<file path="config.mk">
export PLATFORM = asap7
export DESIGN_NAME = bus_arbiter_mp_flat
export DESIGN_NICKNAME = d
export VERILOG_FILES = /design/src/rtl/bus_arbiter_mp_if.sv /design/src/rtl/bus_arbiter_mp.sv /design/src/flat_wrapper.sv
export SDC_FILE = /design/constraint.sdc
export NUM_CORES = 1
export LEC_CHECK = 0
export BUFFER_PORTS_ARGS = -buffer_cell BUFx2_ASAP7_75t_R
export CORE_UTILIZATION = 31
export CORNER = TC
export CTS_BUF_LIST = BUFx2_ASAP7_75t_R
export CTS_CLUSTER_SIZE = 24
export DETAILED_ROUTE_END_ITERATION = 10
export GPL_TIMING_DRIVEN = 0
export SYNTH_ARGS = -nofsm -noshare
export SYNTH_HDL_FRONTEND = slang
export SYNTH_SLANG_ARGS = --single-unit
</file>
<file path="constraint.sdc">
# times in ps, capacitances in fF
create_clock -name clk_i -period 275 [get_ports clk_i]
set_clock_uncertainty 15 [all_clocks]
set_input_delay 55 -clock clk_i [delete_from_list [all_inputs] [get_ports clk_i]]
set_output_delay 55 -clock clk_i [all_outputs]
set_load 1 [all_outputs]
</file>
<file path="src/rtl/bus_arbiter_mp_if.sv">
// Requestor and shared-memory-bus signals of bus_arbiter_mp, named from the arbiter's side.
// master = arbiter; slave = the requestors plus the memory that drive it.
interface bus_arbiter_mp_if #(
  parameter int NUM_PORTS = 2,
  parameter int AW        = 16,
  parameter int DW        = 128
);
  logic [NUM_PORTS-1:0]    req_valid_i;
  logic [NUM_PORTS-1:0]    req_urgent_i;
  logic [NUM_PORTS-1:0]    req_we_i;
  logic [NUM_PORTS*AW-1:0] req_addr_i;
  logic [NUM_PORTS*DW-1:0] req_data_i;
  logic [NUM_PORTS-1:0]    resp_valid_o;
  logic [DW-1:0]           resp_data_o;
  logic [NUM_PORTS-1:0]    grant_o;
  logic [AW-1:0]           bus_addr_o;
  logic [DW-1:0]           bus_data_o;
  logic                    bus_we_o;
  logic                    bus_valid_o;
  logic [DW-1:0]           bus_data_i;
  logic                    bus_valid_i;
  logic                    timeout_o;

  modport master (
    input  req_valid_i, req_urgent_i, req_we_i, req_addr_i, req_data_i, bus_data_i, bus_valid_i,
    output resp_valid_o, resp_data_o, grant_o, bus_addr_o, bus_data_o, bus_we_o, bus_valid_o,
           timeout_o
  );

  modport slave (
    output req_valid_i, req_urgent_i, req_we_i, req_addr_i, req_data_i, bus_data_i, bus_valid_i,
    input  resp_valid_o, resp_data_o, grant_o, bus_addr_o, bus_data_o, bus_we_o, bus_valid_o,
           timeout_o
  );
endinterface

</file>
<file path="src/rtl/bus_arbiter_mp.sv">
// N-port arbiter for the shared memory bus: round-robin or fixed priority, urgent override,
// registered response data. Define BUS_ARB_TIMEOUT_EN to add the BUSY watchdog (timeout_o).
module bus_arbiter_mp #(
  parameter int NUM_PORTS            = 2,
  parameter int BUS_ADDRESS_WIDTH    = 20,
  parameter int BUS_DATA_WIDTH_SHIFT = 4,
  parameter int ARB_MODE             = 0,
  parameter int TIMEOUT_CYCLES       = 255
) (
  input logic              clk_i,
  input logic              rst_i,
  bus_arbiter_mp_if.master bus
);
  localparam int BUS_DATA_WIDTH = 8 << BUS_DATA_WIDTH_SHIFT;
  localparam int AW             = BUS_ADDRESS_WIDTH - BUS_DATA_WIDTH_SHIFT;
  localparam int IW             = (NUM_PORTS > 1) ? $clog2(NUM_PORTS) : 1;

  typedef enum logic [1:0] {S_IDLE, S_BUSY, S_DONE} state_t;

  state_t                    state_q, state_d;
  logic [NUM_PORTS-1:0]      grant_q, grant_d;
  logic [NUM_PORTS-1:0]      resp_valid_q, resp_valid_d;
  logic [AW-1:0]             addr_q, addr_d;
  logic [BUS_DATA_WIDTH-1:0] wdata_q, wdata_d;
  logic [BUS_DATA_WIDTH-1:0] rdata_q, rdata_d;
  logic                      we_q, we_d;
  logic                      valid_q, valid_d;
  logic [IW-1:0]             last_q, last_d;
  logic [IW-1:0]             owner_q, owner_d;

  logic [NUM_PORTS-1:0]      urgent, cand;
  logic [IW-1:0]             win, idx;
  logic                      found;

`ifdef BUS_ARB_TIMEOUT_EN
  localparam int CW = $clog2(TIMEOUT_CYCLES + 1);
  logic [CW-1:0] cnt_q, cnt_d;
  logic          timeout_q, timeout_d;
`endif

  // Urgent requestors, when present, are the only candidates.
  always_comb begin
    urgent = bus.req_valid_i & bus.req_urgent_i;
    cand   = (|urgent) ? urgent : bus.req_valid_i;
    win    = '0;
    idx    = '0;
    found  = 1'b0;
    if (ARB_MODE == 1) begin
      for (int i = NUM_PORTS - 1; i >= 0; i--) begin
        if (cand[i]) win = IW'(i);
      end
    end else begin
      for (int k = 1; k <= NUM_PORTS; k++) begin
        idx = IW'((int'(last_q) + k) % NUM_PORTS);
        if (!found && cand[idx]) begin
          win   = idx;
          found = 1'b1;
        end
      end
    end
  end

  always_comb begin
    state_d      = state_q;
    grant_d      = grant_q;
    resp_valid_d = '0;
    addr_d       = addr_q;
    wdata_d      = wdata_q;
    rdata_d      = rdata_q;
    we_d         = we_q;
    valid_d      = valid_q;
    last_d       = last_q;
    owner_d      = owner_q;
`ifdef BUS_ARB_TIMEOUT_EN
    cnt_d        = cnt_q;
    timeout_d    = 1'b0;
`endif
    case (state_q)
      S_IDLE: begin
        if (|bus.req_valid_i) begin
          grant_d      = '0;
          grant_d[win] = 1'b1;
          addr_d       = bus.req_addr_i[win*AW +: AW];
          wdata_d      = bus.req_data_i[win*BUS_DATA_WIDTH +: BUS_DATA_WIDTH];
          we_d         = bus.req_we_i[win];
          valid_d      = 1'b1;
          owner_d      = win;
          if (ARB_MODE == 0) last_d = win;
`ifdef BUS_ARB_TIMEOUT_EN
          cnt_d        = '0;
`endif
          state_d      = S_BUSY;
        end
      end
      S_BUSY: begin
        // Memory completion beats a watchdog expiry in the same cycle.
        if (bus.bus_valid_i) begin
          valid_d               = 1'b0;
          grant_d               = '0;
          resp_valid_d[owner_q] = 1'b1;
          if (!we_q) rdata_d    = bus.bus_data_i;
          state_d               = S_DONE;
        end
`ifdef BUS_ARB_TIMEOUT_EN
        else if (cnt_q == CW'(TIMEOUT_CYCLES - 1)) begin
          valid_d               = 1'b0;
          grant_d               = '0;
          resp_valid_d[owner_q] = 1'b1;
          timeout_d             = 1'b1;
          state_d               = S_DONE;
        end else begin
          cnt_d = cnt_q + CW'(1);
        end
`endif
      end
      S_DONE:  state_d = S_IDLE;
      default: state_d = S_IDLE;
    endcase
  end

  always_ff @(posedge clk_i or negedge rst_i) begin
    if (!rst_i) begin
      state_q      <= S_IDLE;
      grant_q      <= '0;
      resp_valid_q <= '0;
      addr_q       <= '0;
      wdata_q      <= '0;
      rdata_q      <= '0;
      we_q         <= 1'b0;
      valid_q      <= 1'b0;
      last_q       <= IW'(NUM_PORTS - 1);
      owner_q      <= '0;
    end else begin
      state_q      <= state_d;
      grant_q      <= grant_d;
      resp_valid_q <= resp_valid_d;
      addr_q       <= addr_d;
      wdata_q      <= wdata_d;
      rdata_q      <= rdata_d;
      we_q         <= we_d;
      valid_q      <= valid_d;
      last_q       <= last_d;
      owner_q      <= owner_d;
    end
  end

`ifdef BUS_ARB_TIMEOUT_EN
  always_ff @(posedge clk_i or negedge rst_i) begin
    if (!rst_i) begin
      cnt_q     <= '0;
      timeout_q <= 1'b0;
    end else begin
      cnt_q     <= cnt_d;
      timeout_q <= timeout_d;
    end
  end

  assign bus.timeout_o = timeout_q;
`else
  assign bus.timeout_o = 1'b0;
`endif

  assign bus.grant_o      = grant_q;
  assign bus.resp_valid_o = resp_valid_q;
  assign bus.resp_data_o  = rdata_q;
  assign bus.bus_addr_o   = addr_q;
  assign bus.bus_data_o   = wdata_q;
  assign bus.bus_we_o     = we_q;
  assign bus.bus_valid_o  = valid_q;
endmodule

</file>
<file path="src/flat_wrapper.sv">
// flat-port wrapper written by rule: the top's interface ports become plain ports
module bus_arbiter_mp_flat 
#(
  parameter int NUM_PORTS            = 2,
  parameter int BUS_ADDRESS_WIDTH    = 20,
  parameter int BUS_DATA_WIDTH_SHIFT = 4,
  parameter int ARB_MODE             = 0,
  parameter int TIMEOUT_CYCLES       = 255
)
  (clk_i, rst_i, bus_req_valid_i, bus_req_urgent_i, bus_req_we_i, bus_req_addr_i, bus_req_data_i, bus_bus_data_i, bus_bus_valid_i, bus_resp_valid_o, bus_resp_data_o, bus_grant_o, bus_bus_addr_o, bus_bus_data_o, bus_bus_we_o, bus_bus_valid_o, bus_timeout_o);
  bus_arbiter_mp_if #(.NUM_PORTS(NUM_PORTS), .AW((16)), .DW((128))) bus_i ();
  input logic clk_i;
  input logic rst_i;
  input wire logic [$bits(bus_i.req_valid_i)-1:0] bus_req_valid_i;
  input wire logic [$bits(bus_i.req_urgent_i)-1:0] bus_req_urgent_i;
  input wire logic [$bits(bus_i.req_we_i)-1:0] bus_req_we_i;
  input wire logic [$bits(bus_i.req_addr_i)-1:0] bus_req_addr_i;
  input wire logic [$bits(bus_i.req_data_i)-1:0] bus_req_data_i;
  input wire logic [$bits(bus_i.bus_data_i)-1:0] bus_bus_data_i;
  input wire logic [$bits(bus_i.bus_valid_i)-1:0] bus_bus_valid_i;
  output wire logic [$bits(bus_i.resp_valid_o)-1:0] bus_resp_valid_o;
  output wire logic [$bits(bus_i.resp_data_o)-1:0] bus_resp_data_o;
  output wire logic [$bits(bus_i.grant_o)-1:0] bus_grant_o;
  output wire logic [$bits(bus_i.bus_addr_o)-1:0] bus_bus_addr_o;
  output wire logic [$bits(bus_i.bus_data_o)-1:0] bus_bus_data_o;
  output wire logic [$bits(bus_i.bus_we_o)-1:0] bus_bus_we_o;
  output wire logic [$bits(bus_i.bus_valid_o)-1:0] bus_bus_valid_o;
  output wire logic [$bits(bus_i.timeout_o)-1:0] bus_timeout_o;
  assign bus_i.req_valid_i = bus_req_valid_i;
  assign bus_i.req_urgent_i = bus_req_urgent_i;
  assign bus_i.req_we_i = bus_req_we_i;
  assign bus_i.req_addr_i = bus_req_addr_i;
  assign bus_i.req_data_i = bus_req_data_i;
  assign bus_i.bus_data_i = bus_bus_data_i;
  assign bus_i.bus_valid_i = bus_bus_valid_i;
  assign bus_resp_valid_o = bus_i.resp_valid_o;
  assign bus_resp_data_o = bus_i.resp_data_o;
  assign bus_grant_o = bus_i.grant_o;
  assign bus_bus_addr_o = bus_i.bus_addr_o;
  assign bus_bus_data_o = bus_i.bus_data_o;
  assign bus_bus_we_o = bus_i.bus_we_o;
  assign bus_bus_valid_o = bus_i.bus_valid_o;
  assign bus_timeout_o = bus_i.timeout_o;
  bus_arbiter_mp #(.NUM_PORTS(NUM_PORTS), .BUS_ADDRESS_WIDTH(BUS_ADDRESS_WIDTH), .BUS_DATA_WIDTH_SHIFT(BUS_DATA_WIDTH_SHIFT), .ARB_MODE(ARB_MODE), .TIMEOUT_CYCLES(TIMEOUT_CYCLES)) u_core (.clk_i(clk_i), .rst_i(rst_i), .bus(bus_i));
endmodule
</file>
==> summary.md, run 1 <==
| Metric | Value |
|---|---|
| Worst Path Max Fanout | `6` |
| CP required | `355 ps` |
| Worst Hold Path EP | `u_core.bus.bus_data_o[118]` |
| Top FF cell, synth | `DFFASRHQNx1` |
| Vias in the first global route | `17780` |
| CTS Buf Count | `51` |
| Distinct cells, synth | `20` |
| Die Area | `670.3 um2` |
| First-pass GRT wire length | `10050 um` |
| Mapped Cells | `1080` |
| Failing checks | `hold timing, setup timing` |
| TritonCTS clock tree | `done` |
| Hold path start | `bus_req_data_i[118]` |
| Slew @ Worst Pin | `222.0 ps` |
| Reg2Reg Setup Slack | `-32 ps` |
| Sequential cell area | `106.9 um2` |
| Minimum clock period | `306.9 ps` |
| Relative slew slack | `30.63%` |
| RSZ-0062 raised after global routing | `yes` |
| Post-synthesis cell area | `176.9 um2` |
| Largest net degree at the start of global routing | `99` |
| Vias per std cell | `6.521` |
| CTS Sinks | `282` |
| Avg WL per Cell | `2.452 um` |
| Post-synth ARST share | `100.0%` |
| P&R area growth vs syn | `108.2%` |
| Core footprint | `565.8 um2` |
| Drt initial violations | `557` |
| Post-route ant nets | `0` |
| Static Leak | `308.4 nW` |
| DR vias | `23500` |
| Setup violations, final | `369` |
| P per Cell Area | `20110 nW/um2` |
| Min Hold Slack | `-11.82 ps` |
| DP Area | `246.9 um2` |
| Finished layout cell area | `368.3 um2` |
| Yosys reg bits | `282` |
| Tot GR Track Use | `11.96%` |
| Final hold vios | `152` |
| Ant diodes | `0` |
| Root Buffer | `BUFx2` |
| Status | `finished, violations left` |
| Critical path type | `reg -> reg` |
| Critical Path Start Type | `register` |
| Area of the multi-input gates | `49.94 um2` |
| Io pins | `704` |
| Nets@finish | `3822` |
| Worst setup margin | `-31.92 ps` |
| Maximum vdd drop | `5740 uV` |
| GP Congestion | `0.6216` |
| Mean Syn Cell Area | `0.1638 um2` |
| First-pass iteration count of the detailed router | `4` |
| Worst EP arrival | `387 ps` |
| Cell taking the most area after synthesis | `DFFASRHQNx1` |
| Synth warn | `1` |
| HPWL Detailed | `4957 um` |
| Worst-path clk slew | `28 ps` |
| Final period util | `111.6%` |
| Fillers | `2115` |
| Fmax | `3258 MHz` |
| Register-to-Register Path Depth | `7` |
| Clock latency on the worst-skew pair | `108 ps` |
| Ranking of synthesized cells by area | `DFFASRHQNx1 (60%), AO222x2 (14%), INVx1 (7.0%)` |
| Die Span Y | `25.89 um` |
| DR DRC count | `0` |
| Global route overflow | `0` |
| Worst R2R Start | `u_core.state_q[0]` |
| Synth top area share | `60.42%` |
| Hold Path Cell Cnt | `4` |
| Initial Utilization | `31.27%` |
| Final WL | `8836 um` |
| Max Slew Vio Count | `0` |
| Share of cells above drive strength 1 | `67.91%` |
| Clock buffer depth | `3` |
| RR Endpoint | `u_core.bus.bus_data_o[58]` |
| FP Rows | `88` |
| HP Class | `in -> reg` |
| H-tree depth | `2` |
| Sequential share of the synthesized area | `60.42%` |
| Total of max-cap violations | `0` |
| CP endpoint kind | `register` |
| Die X | `25.89 um` |
| I/O Buffers | `702` |
metrics by stage:
step	setup WS, ps	std cells	utilization, %	total power, mW	TNS [ps]
6_report	-31.92	3604	65.10	7.407	-4708
5_1_grt	-38.03	3604	65.10	7.590	-11254
4_1_cts	-29.29	2895	53.61	6.464	-1865
3_5_place_dp	-25.18	2242	43.64	5.056	-3276
3_3_place_gp	-533.1	2239	43.39	5.048	-87800
2_1_floorplan	20.06	1361	-	3.960	0
sequential cells by signal, indices dropped and copies added, names as in the netlist:
name / cells
u_core.bus.bus_addr_o: 16
u_core.bus.bus_data_o: 128
u_core.bus.bus_valid_o: 1
u_core.bus.bus_we_o: 1
u_core.bus.grant_o: 2
u_core.bus.resp_data_o: 128
u_core.bus.resp_valid_o: 2
u_core.last_q: 1
u_core.owner_q: 1
u_core.state_q: 2
layout make-up:
type	count	area share, %
Sequential cell	282	29.02
Tap cell	176	1.393
Tie cell	283	3.361
Clock inverter	8	0.1346
Multi-Input combinational cell	420	13.56
Buffer	92	4.441
Inverter	284	3.440
Clock buffer	76	1.504
Timing Repair Buffer	1983	43.15
power breakdown:
part           switching (mW)  total [mW]  internal (mW)
clock                   0.459       0.738          0.279
combinational            1.85        4.48           2.62
sequential              0.197        2.19           2.00
total                    2.51        7.41           4.90
synth_stat cells (2+ instances only):
cell type and count:
AND3x1 129, AO21x1 132, BUFx3 11, INVx1 283, AND2x2 3, BUFx6f 12
BUFx4f 4, BUFx2 65, DFFASRHQNx1 282, AOI21x1 2, AO222x2 145, NAND2x1 4
layout by cell type, fill, tap and decap left out, types with 3 or more instances in the layout:
| cell type | netlist | layout |
|---|---|---|
| BUFx2 | 65 | 1601 |
| BUFx3 | 11 | 407 |
| DFFASRHQNx1 | 282 | 282 |
| TIEHIx1 | 1 | 282 |
| INVx1 | 283 | 270 |
| AO222x2 | 145 | 145 |
| AO21x1 | 132 | 132 |
| AND3x1 | 129 | 128 |
| BUFx12f | 0 | 62 |
| BUFx6f | 12 | 59 |
| INVx2 | 1 | 19 |
| BUFx4f | 4 | 16 |
| NAND2x2 | 0 | 3 |
| BUFx24 | 0 | 3 |
metal layers:
metal	global-route usage, %	routed length (um)	up-vias
M7	0	0	-
M6	0	7	0
M5	4.321	475	2
M4	8.080	1562	476
M3	22.55	4259	2821
M2	24.37	2531	12110
M1	-	-	8090
worst max path at each step:
stage                              startpoint                     endpoint  slack (ps)  cells after the start
final                       u_core.state_q[0]    u_core.bus.bus_data_o[58]         -32                      7
after global routing      u_core.bus.bus_we_o                 bus_bus_we_o         -38                      3
after CTS                 u_core.bus.bus_we_o                 bus_bus_we_o         -29                      3
after detailed placement  bus_req_urgent_i[0]          u_core.bus.bus_we_o         -25                      7
after global placement                  rst_i                u_core.last_q        -533                      1
after floorplan             u_core.state_q[0]  u_core.bus.resp_data_o[106]          20                      7
repair_timing:
item                       CTS  global route
setup endpoints to repair  534           538
pin swaps                    2           112
setup buffers               79            69
hold endpoints to repair   442           275
cloned                       6            40
hold buffers               484           602
kinds of logic (layout without fill, tap and decap cells):
group / Yosys count / count (layout) / share of synthesized area (%)
flops: 282 / 282 / 60.42
simple gates: 138 / 138 / 6.823
buf+inv: 376 / 2443 / 11.50
compound gates: 281 / 281 / 21.13
other cells: 2 / 283 / 0.04944
fa+ha+maj: 1 / 1 / 0.07417
worst max-delay path, stage by stage, from the launching register on:
cell         delay (ps)
DFFASRHQNx1          66
BUFx3                24
AND2x4               18
OA211x2              54
BUFx6f               29
BUFx12f              21
BUFx6f               21
AO222x2              41
(Power assumes the default switching activity.)
==> inputs of run 2 (changes only) <==
--- a/config.mk
+++ b/config.mk
@@ -5,7 +5,7 @@
 export SDC_FILE = /design/constraint.sdc
 export NUM_CORES = 1
 export LEC_CHECK = 0
-export BUFFER_PORTS_ARGS = -buffer_cell BUFx2_ASAP7_75t_R
+export BUFFER_PORTS_ARGS = -buffer_cell BUFx4_ASAP7_75t_R
 export CORE_UTILIZATION = 31
 export CORNER = TC
 export CTS_BUF_LIST = BUFx2_ASAP7_75t_R
==> summary.md, run 2 (synthesized netlist as in run 1, its figures left out) <==
| Metric | Value |
|---|---|
| Status | `finished, violations left` |
| Failing checks | `hold timing, setup timing` |
| Worst-path clk slew | `29 ps` |
| Fmax | `3319 MHz` |
| Critical Path Start Type | `register` |
| Reg2Reg Setup Slack | `-26 ps` |
| Io pins | `704` |
| RSZ-0062 raised after global routing | `yes` |
| Avg WL per Cell | `2.520 um` |
| Nets@finish | `3845` |
| Worst EP arrival | `371 ps` |
| FP Rows | `88` |
| Fillers | `2081` |
| Crit path max-delay cell type | `DFFASRHQNx1` |
| Sequential cell area | `106.9 um2` |
| HP Class | `in -> reg` |
| Register-to-Register Path Depth | `8` |
| CP required | `345 ps` |
| Vias per std cell | `6.483` |
| Final period util | `109.6%` |
| Static Leak | `347.6 nW` |
| Die Area | `670.3 um2` |
| Minimum clock period | `301.3 ps` |
| HPWL Detailed | `5160 um` |
| Most common cell after layout, fill and taps aside | `BUFx2` |
| H-tree depth | `2` |
| DR vias | `23550` |
| Die Span Y | `25.89 um` |
| RR Endpoint | `u_core.bus.resp_data_o[112]` |
| First-pass GRT wire length | `10370 um` |
| Clock buffer depth | `3` |
| Max Slew Vio Count | `0` |
| Tot GR Track Use | `12.41%` |
| Worst setup path endpoint | `u_core.bus.resp_data_o[112]` |
| Worst R2R Start | `u_core.state_q[1]` |
| CTS Buf Count | `52` |
| Worst setup margin | `-26.31 ps` |
| Core footprint | `565.8 um2` |
| Ant diodes | `0` |
| Placement Setup Slack | `-26.52 ps` |
| Total of max-cap violations | `0` |
| Initial Utilization | `31.27%` |
| Finished layout cell area | `392.0 um2` |
| Root Buffer | `BUFx2` |
| DP Area | `267.4 um2` |
| Critical path type | `reg -> reg` |
| GP Congestion | `0.6056` |
| Slew @ Worst Pin | `216.2 ps` |
| Clock latency on the worst-skew pair | `108 ps` |
| I/O Buffers | `702` |
| Most frequent cells in the layout | `BUFx2 (1192), BUFx4 (425), DFFASRHQNx1 (282), TIEHIx1 (282), BUFx4f (219)` |
| P per Cell Area | `20020 nW/um2` |
| Min Hold Slack | `-5.354 ps` |
| Final WL | `9154 um` |
| CTS Sinks | `282` |
| CP peak stage delay | `66 ps` |
| Vias in the first global route | `18050` |
| Share of cells above drive strength 1 | `69.82%` |
| P&R area growth vs syn | `121.6%` |
| First-pass iteration count of the detailed router | `4` |
| Die X | `25.89 um` |
| Setup violations, final | `433` |
| Crit path cell chain | `BUFx3 -> AND3x4 -> BUFx12f -> NAND2x2 -> BUFx3 -> BUFx6f -> BUFx6f -> AO21x1` |
| Critical Path Start | `u_core.state_q[1]` |
| Final hold vios | `92` |
| Drt initial violations | `530` |
| TritonCTS clock tree | `done` |
| Maximum vdd drop | `6247 uV` |
| Relative slew slack | `32.43%` |
| Largest net degree at the start of global routing | `96` |
| Post-route ant nets | `0` |
| Worst Path Max Fanout | `7` |
| Global route overflow | `0` |
| DR DRC count | `0` |
| Area of the multi-input gates | `49.88 um2` |
| CP endpoint kind | `register` |
-- run 2: final cells by class --
cell class                      instances  area share [%]
Timing Repair Buffer                 2005           46.57
Sequential cell                       282           27.27
Multi-Input combinational cell        420           12.72
Buffer                                 92           3.902
Inverter                              284           3.444
Tie cell                              283           3.158
Clock buffer                           76           1.413
Tap cell                              176           1.309
Clock inverter                         14          0.2083
-- run 2: what timing repair did --
item | 4_1_cts | 5_1_grt
gates resized for setup | 359 | 351
hold buffers | 486 | 606
cloned | 3 | 44
endpoints found under the hold margin | 476 | 304
setup buffers | 85 | 80
pin swaps | 4 | 84
setup endpoints to repair | 532 | 565
-- run 2: worst min path at each step --
| stage | from | endpoint | slack (ps) | cells past startpoint |
|---|---|---|---|---|
| after detailed placement | u_core.bus.bus_valid_o | u_core.bus.bus_valid_o | 43 | 1 |
| after global placement | u_core.bus.bus_valid_o | u_core.bus.bus_valid_o | 42 | 1 |
| after floorplan | rst_i | u_core.last_q | 13 | 0 |
| after CTS | bus_req_data_i[220] | u_core.bus.bus_data_o[92] | -48 | 2 |
| after global routing | bus_req_data_i[173] | u_core.bus.bus_data_o[45] | -22 | 4 |
| final | bus_req_data_i[86] | u_core.bus.bus_data_o[86] | -5 | 4 |
-- run 2: routing by layer --
layer | up-vias | routed length, um | share of wire (%) | track usage [%]
M1 | 8141 | - | - | -
M2 | 12300 | 2626 | 29 | 25.53
M3 | 2649 | 4475 | 49 | 23.25
M4 | 450 | 1597 | 17 | 8.522
M5 | 2 | 445 | 4.9 | 4.297
M6 | 2 | 0 | 0 | 0
M7 | - | 8 | 0.087 | 0
-- run 2: power by group --
group | switching, mW | leakage, nW | internal [mW]
combinational | 1.95 | 294 | 2.92
clock | 0.471 | 5.90 | 0.283
sequential | 0.224 | 47.7 | 2.00
total | 2.64 | 348 | 5.20
-- run 2: critical path, delay by kind of cell, from the launching register on --
kind,cells,cell delay [ps]
and+or+nand+nor,2,55
buffers and inverters,5,115
DFF,1,66
AOI/OAI and AO/OA,1,19
-- run 2: through the flow --
step	setup TNS (ps)	std cells	power (mW)	util (%)	hold WS (ps)
after floorplan	0	1361	3.960	-	13.33
after global placement	-22374	2239	5.462	47.01	42.27
after detailed placement	-3838	2242	5.476	47.26	42.65
after CTS	-3052	2906	6.801	57.14	-48.21
after global routing	-11554	3632	8.049	69.28	-22.34
final	-4245	3632	7.849	69.28	-5.354
